<file path="src/rtl/fifo_write.sv">
// Write-side controller for the FIFO loop test: waits for almost_empty to rise,
// settles for DELAY_CYCLES, then bursts an incrementing pattern until almost_full/full.
module fifo_write #(
    parameter int DATA_W       = 8,
    parameter int DELAY_CYCLES = 10,
    parameter int DATA_START   = 0
) (
    input  logic              sys_clk,
    input  logic              sys_rst,
    input  logic              almost_empty,
    input  logic              almost_full,
    input  logic              full,
    output logic              fifo_wr_en,
    output logic [DATA_W-1:0] fifo_wdata,
    output logic              busy,
    output logic [7:0]        burst_cnt,
    output logic              wr_overflow
);

    typedef enum logic [1:0] {
        IDLE  = 2'd0,
        DELAY = 2'd1,
        WRITE = 2'd2
    } state_t;

    localparam logic [3:0]        DELAY_LIM = 4'(DELAY_CYCLES);
    localparam logic [DATA_W-1:0] DATA_INIT = DATA_W'(DATA_START);
    localparam logic [DATA_W-1:0] DATA_ONE  = DATA_W'(1);

    state_t            state_q;
    logic [3:0]        delay_cnt_q;
    logic              ae_t0_q;
    logic              ae_t1_q;
    logic              ae_rise;
    logic [DATA_W-1:0] wdata_d;

    assign ae_rise = ae_t0_q & ~ae_t1_q;
    assign wdata_d = fifo_wdata + DATA_ONE;
    assign busy    = (state_q == DELAY) || (state_q == WRITE);

    always_ff @(posedge sys_clk) begin
        if (sys_rst) begin
            state_q     <= IDLE;
            delay_cnt_q <= 4'd0;
            ae_t0_q     <= 1'b0;
            ae_t1_q     <= 1'b0;
            fifo_wr_en  <= 1'b0;
            fifo_wdata  <= DATA_INIT;
            burst_cnt   <= 8'd0;
            wr_overflow <= 1'b0;
        end else begin
            ae_t0_q <= almost_empty;
            ae_t1_q <= ae_t0_q;

            // Data runs on across bursts so the reader can check continuity.
            if (fifo_wr_en) begin
                fifo_wdata <= wdata_d;
            end
            if (fifo_wr_en && full) begin
                wr_overflow <= 1'b1;
            end

            case (state_q)
                IDLE: begin
                    if (ae_rise) begin
                        state_q     <= DELAY;
                        delay_cnt_q <= 4'd0;
                    end
                end
                DELAY: begin
                    if (delay_cnt_q == DELAY_LIM) begin
                        state_q     <= WRITE;
                        fifo_wr_en  <= 1'b1;
                        delay_cnt_q <= 4'd0;
                    end else begin
                        delay_cnt_q <= delay_cnt_q + 4'd1;
                    end
                end
                WRITE: begin
                    // The write on the edge that sees the flag still lands.
                    if (almost_full || full) begin
                        fifo_wr_en <= 1'b0;
                        state_q    <= IDLE;
                        burst_cnt  <= burst_cnt + 8'd1;
                    end else begin
                        fifo_wr_en <= 1'b1;
                    end
                end
                default: begin
                    state_q    <= IDLE;
                    fifo_wr_en <= 1'b0;
                end
            endcase
        end
    end

endmodule

</file>
<file path="config.mk">
export PLATFORM = ihp-sg13g2
export DESIGN_NAME = fifo_write
export DESIGN_NICKNAME = d
export VERILOG_FILES = /design/src/rtl/fifo_write.sv
export SDC_FILE = /design/constraint.sdc
export NUM_CORES = 1
export LEC_CHECK = 0
export BUFFER_PORTS_ARGS = -buffer_cell sg13g2_buf_4
export CAP_MARGIN = 20
export CELL_PAD_IN_SITES_DETAIL_PLACEMENT = 1
export CELL_PAD_IN_SITES_GLOBAL_PLACEMENT = 1
export CORE_AREA = 20 20 91 94
export CTS_BUF_LIST = sg13g2_buf_16
export DETAILED_ROUTE_END_ITERATION = 8
export DIE_AREA = 0 0 111 114
export GPL_TIMING_DRIVEN = 1
export HOLD_SLACK_MARGIN = 0.06
export PLACE_DENSITY_LB_ADDON = 0.1
export SETUP_SLACK_MARGIN = 0.05
export SYNTH_ARGS = -nofsm -noshare
export SYNTH_HDL_FRONTEND = slang
export SYNTH_SLANG_ARGS = --single-unit
</file>
<file path="constraint.sdc">
create_clock -name sys_clk -period 1.6 [get_ports sys_clk]
set_input_delay 0.24 -clock sys_clk [delete_from_list [all_inputs] [get_ports sys_clk]]
set_output_delay 0.24 -clock sys_clk [all_outputs]
set_load 0.005 [all_outputs]
</file>
==> metrics.md, run 1 <==
| Metric | Value |
|---|---|
| Average detailed-routed wire length per instance | `about 22 µm` |
| Total negative slack for setup checks | `0 ns` |
| Clock transition at path regs | `0.02 ns` |
| Worst endpoint data arrival time | `approximately 1.1 ns` |
| Die Span X | `around 110 µm` |
| Number of max-fanout violations in the final report | `0` |
| Final-stage net count | `around 190` |
| Synthesized area per cell | `around 17 µm²` |
| Number of global-route vias before repair | `about 1,000` |
| Number of post-CTS setup repair buffers | `0` |
| Share of cells above drive strength 1 | `0.155` |
| Crit Path Max Fanout | `7` |
| Pwr/cell area | `523 nW/µm²` |
| Number of antenna violations at the first check in global routing | `0` |
| Remaining global-route overflow | `0` |
| Yosys cell types | `22` |
| Final Hold Vio Count | `0` |
| Data required, critical path | `roughly 1.6 ns` |
| Smallest setup slack after layout | `0.500 ns` |
| Highest attainable clock frequency | `~910 MHz` |
| Levels on crit path | `4` |
| DRT Wirelength | `4.17 mm` |
| Tap cell instance count | `0` |
| Cells after synthesis | `about 130` |
| Maximum number of pins on one net before global-route repair | `9` |
| Max-Cap Viols | `0` |
| Dominant cell type by area after synthesis | `sg13g2_dfrbpq_1` |
| Top-area cell type share of the netlist area | `0.562` |
| Effective utilization at floorplan | `0.472` |
| Number of diodes | `0` |
| Status | `finished clean` |
| Startpoint of the worst setup timing path | `fifo_wr_en$_SDFFE_PP0P_` |
| HPWL reported at the end of detailed placement | `3.26 mm` |
| Final worst path period need | `roughly 1.1 ns` |
| Largest delay contributor family on the critical path | `simple AND/OR/NAND/NOR gates` |
| Total number of vias | `between 900 and 1,000` |
| Final RePlAce weighted congestion | `~0.5` |
| CP max stage cell | `sg13g2_nand4_1` |
| Reg2reg setup slack | `around 0.50 ns` |
| Delay of the slowest cell on the worst path | `0.32 ns` |
| Setup repair after global routing missed its margin | `false` |
| Synth top area cells | `sg13g2_dfrbpq_1, sg13g2_nor2_1, sg13g2_xnor2_1, sg13g2_xor2_1, sg13g2_a21oi_1` |
| Number of buffers added on ports | `23` |
| Class of the most critical setup path | `reg -> reg` |
| Worst setup path end | `fifo_wdata[5]$_SDFFE_PP0P_` |
| CTS tree | `done` |
| Clock skew after layout | `0.00110 ns` |
| Clock insertion delay at the later pin of the skew report | `0.14 ns` |
| Htree depth | `2` |
| Worst Reg2Reg Path Length in Cells | `4` |
| Number of buffers created by CTS | `5` |
| Launch instance of the worst register-to-register path | `fifo_wr_en$_SDFFE_PP0P_` |
| Number of design rule violations left after detail routing | `0` |
| Antenna Nets Post-Route | `0` |
| RR Endpoint | `fifo_wdata[5]$_SDFFE_PP0P_` |
| Vias per cell | `5.21` |
| Number of flip-flops and latches in the synthesized netlist | `26` |
| Kind of end point of the critical path | `register` |
| Cell at the root of the clock tree | `sg13g2_buf_16` |
| Post-layout total power | `~1600 µW` |
| Global-route wire length before repair | `6.72 mm` |
| Post-synthesis instance area | `roughly 2300 µm²` |
| DIE AREA | `12,700 µm²` |
| Post-CTS resize count | `0` |
| Area Overhead vs Synth | `33.5%` |
| Leakage power total | `0.111 µW` |
| Pins Over Slew Limit | `0` |
| Hold crit path type | `in -> reg` |
| Cell Chain, Critical Path | `nand4_1, nor3_1, xnor2_1, nor2_1` |
| Router iterations before antenna repair | `4` |
| Core area | `4800 µm²` |
| Overall global routing resource usage | `0.0503` |
| Number of buffers on the longest clock path | `2` |
| Synthesis warning total | `1` |
| Worst-case headroom to the max-slew limit | `0.875` |
| Post-synthesis sequential area ratio | `0.562` |
| Final number of setup-violating endpoints | `0` |
| Number of placement rows | `18` |
| Vertical extent of the die | `114 µm` |
| Drt first-iter violations | `33` |
| Transition at the pin with the smallest max-transition slack | `between 0.3 and 0.4 ns` |
| Hold Buf Count CTS | `0` |
| Category of the worst setup path launch point | `register` |
| Post-route core utilization | `0.630` |
| Number of buffer and inverter stages on the critical path | `0` |
| Most instantiated library cell after synthesis | `sg13g2_dfrbpq_1` |
| Worst setup timing slack at the placement stage | `0.543 ns` |
| Largest vdd supply drop | `around 2.5 mV` |
| Final period utilization | `0.688` |
| Number of primary I/O pins | `24` |
| Most used standard cells in the synthesized netlist | `sg13g2_dfrbpq_1, sg13g2_nor2_1, sg13g2_xnor2_1` |
| Top FF cell, synth | `sg13g2_dfrbpq_1` |
| Clock Sinks | `26` |
layer usage:
layer	routed length, µm	track usage	vias up
Metal1	-	-	543
Metal5	0	0	-
Metal2	2480	0.147	423
Metal3	1660	0.0667	8
Metal4	28	0	0
cell type report:
type	count	area (µm²)
Clock inverter	2	10.9
Clock buffer	5	227
Multi-Input combinational cell	94	925
Fill cell	308	1770
Timing Repair Buffer	27	363
Inverter	7	38.1
Sequential cell	26	1270
Tie cell	26	189
logic make-up after synthesis:
group | after synthesis | share of synthesized area
xor+xnor | 16 | 0.102
buf+inv | 10 | 0.0264
compound gates | 15 | 0.0656
other cells | 1 | 0.00320
flops | 26 | 0.562
simple gates | 63 | 0.240
worst min-delay path by stage:
stage,start,end,slack [ns],cells past startpoint
CTS,sys_rst,delay_cnt_q[0]$_SDFFE_PP0P_,0.25,2
detailed placement,ae_t0_q$_SDFF_PP0_,ae_t1_q$_SDFF_PP0_,0.28,1
global placement,ae_t0_q$_SDFF_PP0_,ae_t1_q$_SDFF_PP0_,0.27,1
global route,sys_rst,delay_cnt_q[0]$_SDFFE_PP0P_,0.25,2
finish,sys_rst,delay_cnt_q[0]$_SDFFE_PP0P_,0.25,2
floorplan,ae_t0_q$_SDFF_PP0_,ae_t1_q$_SDFF_PP0_,0.25,1
registers in the layout (all words and copies together), names as in the netlist:
name and flops:
ae_t0_q 1, ae_t1_q 1, burst_cnt 8, delay_cnt_q 4, fifo_wdata 8, fifo_wr_en 1, state_q 2, wr_overflow 1
metrics by stage:
step | std cells | area (µm²) | hold WS (ns)
floorplan | 156 | 2450 | 0.255
global placement | 180 | 2790 | 0.266
CTS | 187 | 3030 | 0.246
detailed placement | 180 | 2790 | 0.276
global route | 187 | 3030 | 0.253
finish | 187 | 3030 | 0.252
layout by cell type (no fill, tap or decap), types with 4 or more instances in the layout:
cell type        instances
sg13g2_dfrbpq_1         26
sg13g2_buf_1             4
sg13g2_nor2b_1           6
sg13g2_buf_4            23
sg13g2_buf_16            5
sg13g2_nand4_1           4
sg13g2_tiehi            26
sg13g2_inv_1             9
sg13g2_xor2_1            5
sg13g2_nor2_1           23
sg13g2_a21oi_1           7
sg13g2_nand3_1           5
sg13g2_xnor2_1          11
sg13g2_nand2_1           5
sg13g2_o21ai_1           5
sg13g2_nor3_1            5
power breakdown:
part           switching (µW)  internal (µW)
combinational            25.1           16.6
clock                     190            459
sequential               4.80            888
total                     220           1360
Power figures use the tool's default switching activity.
==> run 2: changes to the inputs <==
CORE_AREA = 20 20 98 101   (was 20 20 91 94)
DIE_AREA = 0 0 118 121   (was 0 0 111 114)
clock period = 1 ns   (was 1.6 ns; I/O delays follow)
==> run 2 against run 1 <==
Net effect:
- total power up 60%
- clock power increased by 59%
- first-iteration DRC count shrank 36%
- setup slack worse by 0.38 ns
- sequential share of layout area down 1.7 points
- core utilization decreased by 9.2 points
- sequential power up 60%
- fmax up 25%
- cell area is 4.5% higher
- wire length shrank 0.29%
==> metrics.md, run 2 (synthesized netlist as in run 1, its figures left out) <==
| Metric | Value |
|---|---|
| Status | `finished clean` |
| Number of buffers added on ports | `23 (unchanged)` |
| Worst Hold Path EP | `ae_t0_q$_SDFF_PP0_` |
| Total negative slack for setup checks | `0 ns (unchanged)` |
| Average detailed-routed wire length per instance | `20.9 µm (-6.3%)` |
| DIE AREA | `14,300 µm² (+13%)` |
| Remaining global-route overflow | `0 (unchanged)` |
| Launch instance of the worst register-to-register path | `delay_cnt_q[3]$_SDFFE_PP0P_` |
| Fraction of power consumed by sequential logic | `0.563 (about the same)` |
| Htree depth | `2 (unchanged)` |
| Number of max-fanout violations in the final report | `0 (unchanged)` |
| Data required, critical path | `1.01 ns (-0.60 ns)` |
| DRT Wirelength | `4.15 mm (-0.29%)` |
| Total number of vias | `1,012 (+3.9%)` |
| Number of global-route vias before repair | `1,096 (+4.6%)` |
| Final Hold Vio Count | `0 (unchanged)` |
| Number of placement rows | `20 (+2)` |
| Highest attainable clock frequency | `1140 MHz (+25%)` |
| Worst endpoint data arrival time | `0.89 ns (-0.22 ns)` |
| Number of buffers on the longest clock path | `2 (unchanged)` |
| Cell at the root of the clock tree | `sg13g2_buf_16` |
| Kind of end point of the critical path | `register` |
| Area Overhead vs Synth | `39.6%` |
| Setup repair after global routing missed its margin | `true` |
| Antenna Nets Post-Route | `0 (unchanged)` |
| Registers with the highest flip-flop counts | `burst_cnt x8, fifo_wdata x8, delay_cnt_q x4` |
| Combinational fraction of design power | `0.029 (+0.003)` |
| Number of primary I/O pins | `24 (unchanged)` |
| Worst Reg2Reg Path Length in Cells | `5 (+1)` |
| CTS tree | `done` |
| Number of diodes | `0 (unchanged)` |
| Transition at the pin with the smallest max-transition slack | `0.296 ns (-0.0172 ns)` |
| Startpoint of the worst setup timing path | `delay_cnt_q[3]$_SDFFE_PP0P_` |
| Clock Sinks | `26 (unchanged)` |
| Hold crit path type | `in -> reg` |
| Final period utilization | `0.878 (+0.191)` |
| Router iterations before antenna repair | `4 (unchanged)` |
| Leading cell types in the layout, fill and taps excluded | `sg13g2_tiehi, sg13g2_dfrbpq_1, sg13g2_buf_4` |
| Post-layout total power | `2530 µW (+60%)` |
| Clock insertion delay at the later pin of the skew report | `0.13 ns (about the same)` |
| Final-stage net count | `204 (+6.3%)` |
| Vias per cell | `5.09 (-2.4%)` |
| Metal2 layer wirelength in the final routing | `2.54 mm (+2.4%)` |
| Clock skew after layout | `0.00102 ns (-0.0000742 ns)` |
| Share of cells above drive strength 1 | `0.206 (+0.0509)` |
| Class of the most critical setup path | `reg -> reg` |
| Final worst path period need | `0.878 ns (-0.222 ns)` |
| Number of buffers created by CTS | `5 (unchanged)` |
| Category of the worst setup path launch point | `register` |
| HPWL reported at the end of detailed placement | `3.10 mm (-4.8%)` |
| Overall global routing resource usage | `0.0425 (-0.00777)` |
| Final RePlAce weighted congestion | `0.470 (-5.9%)` |
| Origin of the worst min-delay path | `almost_empty` |
| Reg2reg setup slack | `0.12 ns (-0.38 ns)` |
| Crit Path Max Fanout | `4 (-3)` |
| Drt first-iter violations | `21 (-36%)` |
| Hold Buf Count CTS | `0 (unchanged)` |
| Pins Over Slew Limit | `0 (unchanged)` |
| Global-route wire length before repair | `6.71 mm (-0.10%)` |
| RR Endpoint | `state_q[1]$_SDFFE_PP0P_` |
| Effective utilization at floorplan | `0.385 (-0.0865)` |
| Number of design rule violations left after detail routing | `0 (unchanged)` |
| Final number of setup-violating endpoints | `0 (unchanged)` |
| Internal power component | `2190 µW (+60%)` |
| Tap cell instance count | `0 (unchanged)` |
| Wire length on Metal4 | `38 µm (+36%)` |
| Max-Cap Viols | `0 (unchanged)` |
| Vertical extent of the die | `121 µm (+6.1%)` |
| Most common cell after layout, fill and taps aside | `sg13g2_tiehi` |
| Pwr/cell area | `801 nW/µm² (+53%)` |
| Hold depth | `2 (unchanged)` |
| Metal3 wire len | `1.58 mm (-4.9%)` |
| Maximum number of pins on one net before global-route repair | `9 (unchanged)` |
| Die Span X | `118 µm (+6.3%)` |
| Net switching fraction of the power | `0.138 (-0.00128)` |
| Leakage power total | `0.168 µW (+52%)` |
| Largest vdd supply drop | `13.7 mV (+450%)` |
| Number of antenna violations at the first check in global routing | `0 (unchanged)` |
| Switching power of the nets | `349 µW (+59%)` |
| Clock power share | `0.408 (-0.002)` |
| Core area | `5880 µm² (+22%)` |
| Worst-case headroom to the max-slew limit | `0.882 (+0.00685)` |
| Clock transition at path regs | `0.02 ns (about the same)` |
[run 2: cell count changes in the layout (fill, tap and decap cells not counted), sizes merged]
cell and delta:
buf +12
[run 2: power groups by stage]
| stage | clock network (µW) | logic, µW | registers, µW |
|---|---|---|---|
| 5_1_grt | 1090 | 80.8 | 1430 |
| 2_1_floorplan | 0 | 42.7 | 1440 |
| 3_5_place_dp | 0 | 67.7 | 1440 |
| 3_3_place_gp | 0 | 66.8 | 1440 |
| 6_report | 1030 | 72.3 | 1430 |
| 4_1_cts | 1060 | 67.9 | 1430 |
[run 2: worst max-delay path by stage]
stage / end / slack, ns / cells after the start
2_1_floorplan: fifo_wdata[7]$_SDFFE_PP0P_ / 0.13 / 4
3_3_place_gp: burst_cnt[7]$_SDFFE_PP0P_ / 0.05 / 4
3_5_place_dp: burst_cnt[7]$_SDFFE_PP0P_ / 0.03 / 4
4_1_cts: busy / 0.08 / 4
5_1_grt: burst_cnt[5]$_SDFFE_PP0P_ / 0.05 / 5
6_report: state_q[1]$_SDFFE_PP0P_ / 0.12 / 5
[run 2: area by class of cell]
type	instances	area [µm²]
Fill cell	404	2720
Sequential cell	26	1280
Multi-Input combinational cell	94	956
Timing Repair Buffer	39	464
Clock buffer	5	227
Tie cell	26	189
Inverter	7	38.1
Clock inverter	2	10.9
[run 2: what timing repair did]
action / 4_1_cts / 5_1_grt
setup buffers: 3 / 2
resized for setup: 0 / 10
pin swaps: 2 / 1
setup endpoints to repair: 4 / 10
endpoints found under the hold margin: 0 / 0
[run 2: through the flow]
step                cells  worst slack, ns  utilization  cell area [µm²]  hold WS (ns)
global route          199           0.0489        0.538             3160         0.162
global placement      187           0.0490        0.483             2840         0.263
floorplan             156            0.126            -             2450         0.240
finish                199            0.122        0.538             3160         0.165
CTS                   197           0.0776        0.529             3110         0.158
detailed placement    187           0.0266        0.483             2840         0.265
[run 2: critical path, stage by stage, from the launching register on]
cell	delay [ns]
sg13g2_dfrbpq_1	0.21
sg13g2_nor2b_2	0.13
sg13g2_nand3b_1	0.13
sg13g2_buf_1	0.11
sg13g2_o21ai_1	0.08
sg13g2_nor2b_1	0.10
[run 2: routing by layer]
metal   GRT usage  share of wire
Metal5          0              0
Metal4          0         0.0092
Metal3     0.0580           0.38
Metal2      0.122           0.61
==> run 3: changes to the inputs <==
CORE_AREA = 20 20 93 96   (was 20 20 98 101)
DIE_AREA = 0 0 113 116   (was 0 0 118 121)
clock period = 0.85 ns   (was 1 ns; I/O delays follow)
==> run 3 against run 2 <==
Net effect:
- fmax decreased by 4.0%
- flip-flop and latch count unchanged
- first-iteration DRC count increased by 110%
- critical endpoint is now burst_cnt[7]$_SDFFE_PP0P_
- non-clock buffer count increased by 28
- via count increased by 17%
- core utilization increased by 13 points
- largest power group unchanged
- count of clock-buffer cells in the layout unchanged
- total power increased by 19%
- the run now ends with negative setup slack unresolved
- wire length increased by 26%
==> metrics.md, run 3 (synthesized netlist as in run 1, its figures left out) <==
| Metric | Value |
|---|---|
| Remaining global-route overflow | `0 (unchanged)` |
| Hold depth | `2 (unchanged)` |
| Max-Cap Viols | `0 (unchanged)` |
| Status | `finished with violations` |
| HPWL reported at the end of detailed placement | `3.40 mm (+9.6%)` |
| Registers with the highest flip-flop counts | `burst_cnt x8, fifo_wdata x8, delay_cnt_q x4` |
| Smallest setup slack after layout | `-0.0654 ns (-0.187 ns)` |
| Cell count after placement | `201 (+7.5%)` |
| Vias per cell | `5.20 (+2.2%)` |
| Setup repair after global routing missed its margin | `true` |
| DIE AREA | `13,100 µm² (-8.2%)` |
| Number of primary I/O pins | `24 (unchanged)` |
| Number of buffers added on ports | `23 (unchanged)` |
| Number of max-fanout violations in the final report | `0 (unchanged)` |
| Final period utilization | `1.08 (+0.198)` |
| Number of buffers on the longest clock path | `2 (unchanged)` |
| Drt first-iter violations | `45 (+110%)` |
| Category of the worst setup path launch point | `register` |
| Worst-case headroom to the max-slew limit | `0.904 (+0.0220)` |
| Maximum number of pins on one net before global-route repair | `9 (unchanged)` |
| Global-route wire length before repair | `7.44 mm (+11%)` |
| Launch instance of the worst register-to-register path | `burst_cnt[3]$_SDFFE_PP0P_` |
| Final Hold Vio Count | `0 (unchanged)` |
| Number of antenna violations at the first check in global routing | `0 (unchanged)` |
| Clock transition at path regs | `0.02 ns (about the same)` |
| Largest vdd supply drop | `13.8 mV (+0.80%)` |
| Die Span X | `113 µm (-4.2%)` |
| Clock Sinks | `26 (unchanged)` |
| Worst-case hold slack | `0.143 ns (-0.0224 ns)` |
| Origin of the worst min-delay path | `almost_empty` |
| Leading cell types in the layout, fill and taps excluded | `sg13g2_buf_1, sg13g2_tiehi, sg13g2_buf_4` |
| Fin cells | `227 (+14%)` |
| Overall global routing resource usage | `0.0516 (+0.00906)` |
| Kind of end point of the critical path | `register` |
| Htree depth | `2 (unchanged)` |
| Router iterations before antenna repair | `4 (unchanged)` |
| Pins Over Slew Limit | `0 (unchanged)` |
| Number of placement rows | `19 (-5.0%)` |
| RR Endpoint | `burst_cnt[7]$_SDFFE_PP0P_` |
| Final worst path period need | `0.915 ns (+0.0369 ns)` |
| Post-layout total power | `3030 µW (+19%)` |
| Final number of setup-violating endpoints | `3 (+3)` |
| CTS tree | `done` |
| Crit Path Max Fanout | `4 (unchanged)` |
| Leakage power total | `0.107 µW (-36%)` |
| Core area | `5210 µm² (-11%)` |
| Number of buffers created by CTS | `5 (unchanged)` |
| Worst Reg2Reg Path Length in Cells | `6 (+1)` |
| Effective utilization at floorplan | `0.435 (+0.0498)` |
| Hold crit path type | `in -> reg` |
| Class of the most critical setup path | `reg -> reg` |
| Average detailed-routed wire length per instance | `23.1 µm (+11%)` |
| Final RePlAce weighted congestion | `0.466 (-0.83%)` |
| Reg2reg setup slack | `-0.07 ns (-0.19 ns)` |
| Violations in the final reports | `negative setup slack` |
| Cell at the root of the clock tree | `sg13g2_buf_16` |
| Total number of vias | `1,180 (+17%)` |
| Number of diodes | `0 (unchanged)` |
| Worst endpoint data arrival time | `0.92 ns (+0.03 ns)` |
| Number of design rule violations left after detail routing | `0 (unchanged)` |
| DRT Wirelength | `5.24 mm (+26%)` |
| Vertical extent of the die | `116 µm (-4.1%)` |
| Post-route core utilization | `0.672 (+0.134)` |
| Pwr/cell area | `865 nW/µm² (+7.9%)` |
| Highest attainable clock frequency | `1090 MHz (-4.0%)` |
| Number of global-route vias before repair | `1,178 (+7.5%)` |
| Final-stage net count | `232 (+14%)` |
| Area Overhead vs Synth | `54.4%` |
| Clock insertion delay at the later pin of the skew report | `0.14 ns (about the same)` |
| Total negative slack for setup checks | `-0.111 ns (-0.111 ns)` |
| Transition at the pin with the smallest max-transition slack | `0.241 ns (-0.0551 ns)` |
| Antenna Nets Post-Route | `0 (unchanged)` |
| Share of cells above drive strength 1 | `0.308 (+0.102)` |
| Hold Buf Count CTS | `0 (unchanged)` |
| Data required, critical path | `0.85 ns (-0.16 ns)` |
| Worst Hold Path EP | `ae_t0_q$_SDFF_PP0_` |
| Most common cell after layout, fill and taps aside | `sg13g2_buf_1` |
| Tap cell instance count | `0 (unchanged)` |
| Clock skew after layout | `0.00202 ns (+0.000995 ns)` |
run 3: final cells by class:
cell class | count | area (µm²)
fill | 334 | 1710
sequential | 26 | 1290
multi-input combinational | 94 | 1030
timing repair buffer | 67 | 719
clock buffer | 5 | 227
tie | 26 | 189
inverter | 7 | 38.1
clock inverter | 2 | 10.9
run 3: how the worst max path moves through the flow:
stage | start | endpoint | slack [ns] | cells after the start
detailed placement | burst_cnt[2]$_SDFFE_PP0P_ | burst_cnt[7]$_SDFFE_PP0P_ | -0.03 | 5
finish | burst_cnt[3]$_SDFFE_PP0P_ | burst_cnt[7]$_SDFFE_PP0P_ | -0.07 | 6
global route | burst_cnt[2]$_SDFFE_PP0P_ | burst_cnt[7]$_SDFFE_PP0P_ | -0.13 | 6
CTS | state_q[0]$_SDFFE_PP0P_ | burst_cnt[5]$_SDFFE_PP0P_ | -0.02 | 4
global placement | state_q[0]$_SDFFE_PP0P_ | burst_cnt[5]$_SDFFE_PP0P_ | -0.003 | 4
floorplan | fifo_wr_en$_SDFFE_PP0P_ | fifo_wdata[7]$_SDFFE_PP0P_ | -0.007 | 4
run 3: metal layers:
layer	GRT usage	share of wire	wire length, µm	up-vias
Metal4	0	0.021	112	0
Metal2	0.143	0.62	3260	535
Metal5	0	0	0	-
Metal1	-	-	-	626
Metal3	0.0716	0.36	1870	19
run 3: worst max-delay path, cell delays in order, from the launching register on:
cell and delay [ns]:
sg13g2_dfrbpq_2 0.18, sg13g2_nand4_1 0.11, sg13g2_buf_2 0.11, sg13g2_buf_2 0.08, sg13g2_nor4_2 0.10, sg13g2_xnor2_1 0.11
sg13g2_nor2_1 0.09
run 3: where the power goes:
part / total (µW) / switching [µW] / internal, µW
clock: 1230 / 366 / 864
combinational: 113 / 61.9 / 51.6
sequential: 1680 / 7.04 / 1680
run 3: repair_timing:
item | 4_1_cts | 5_1_grt
setup endpoints to repair | 17 | 21
setup buffers | 8 | 11
pin swaps | 11 | 15
gates resized for setup | 12 | 18
run 3: metrics by stage:
stage / instance area (µm²) / setup slack [ns]
2_1_floorplan: 2470 / -0.00698
3_3_place_gp: 2980 / -0.00296
3_5_place_dp: 2980 / -0.0335
4_1_cts: 3340 / -0.0171
5_1_grt: 3500 / -0.132
6_report: 3500 / -0.0654
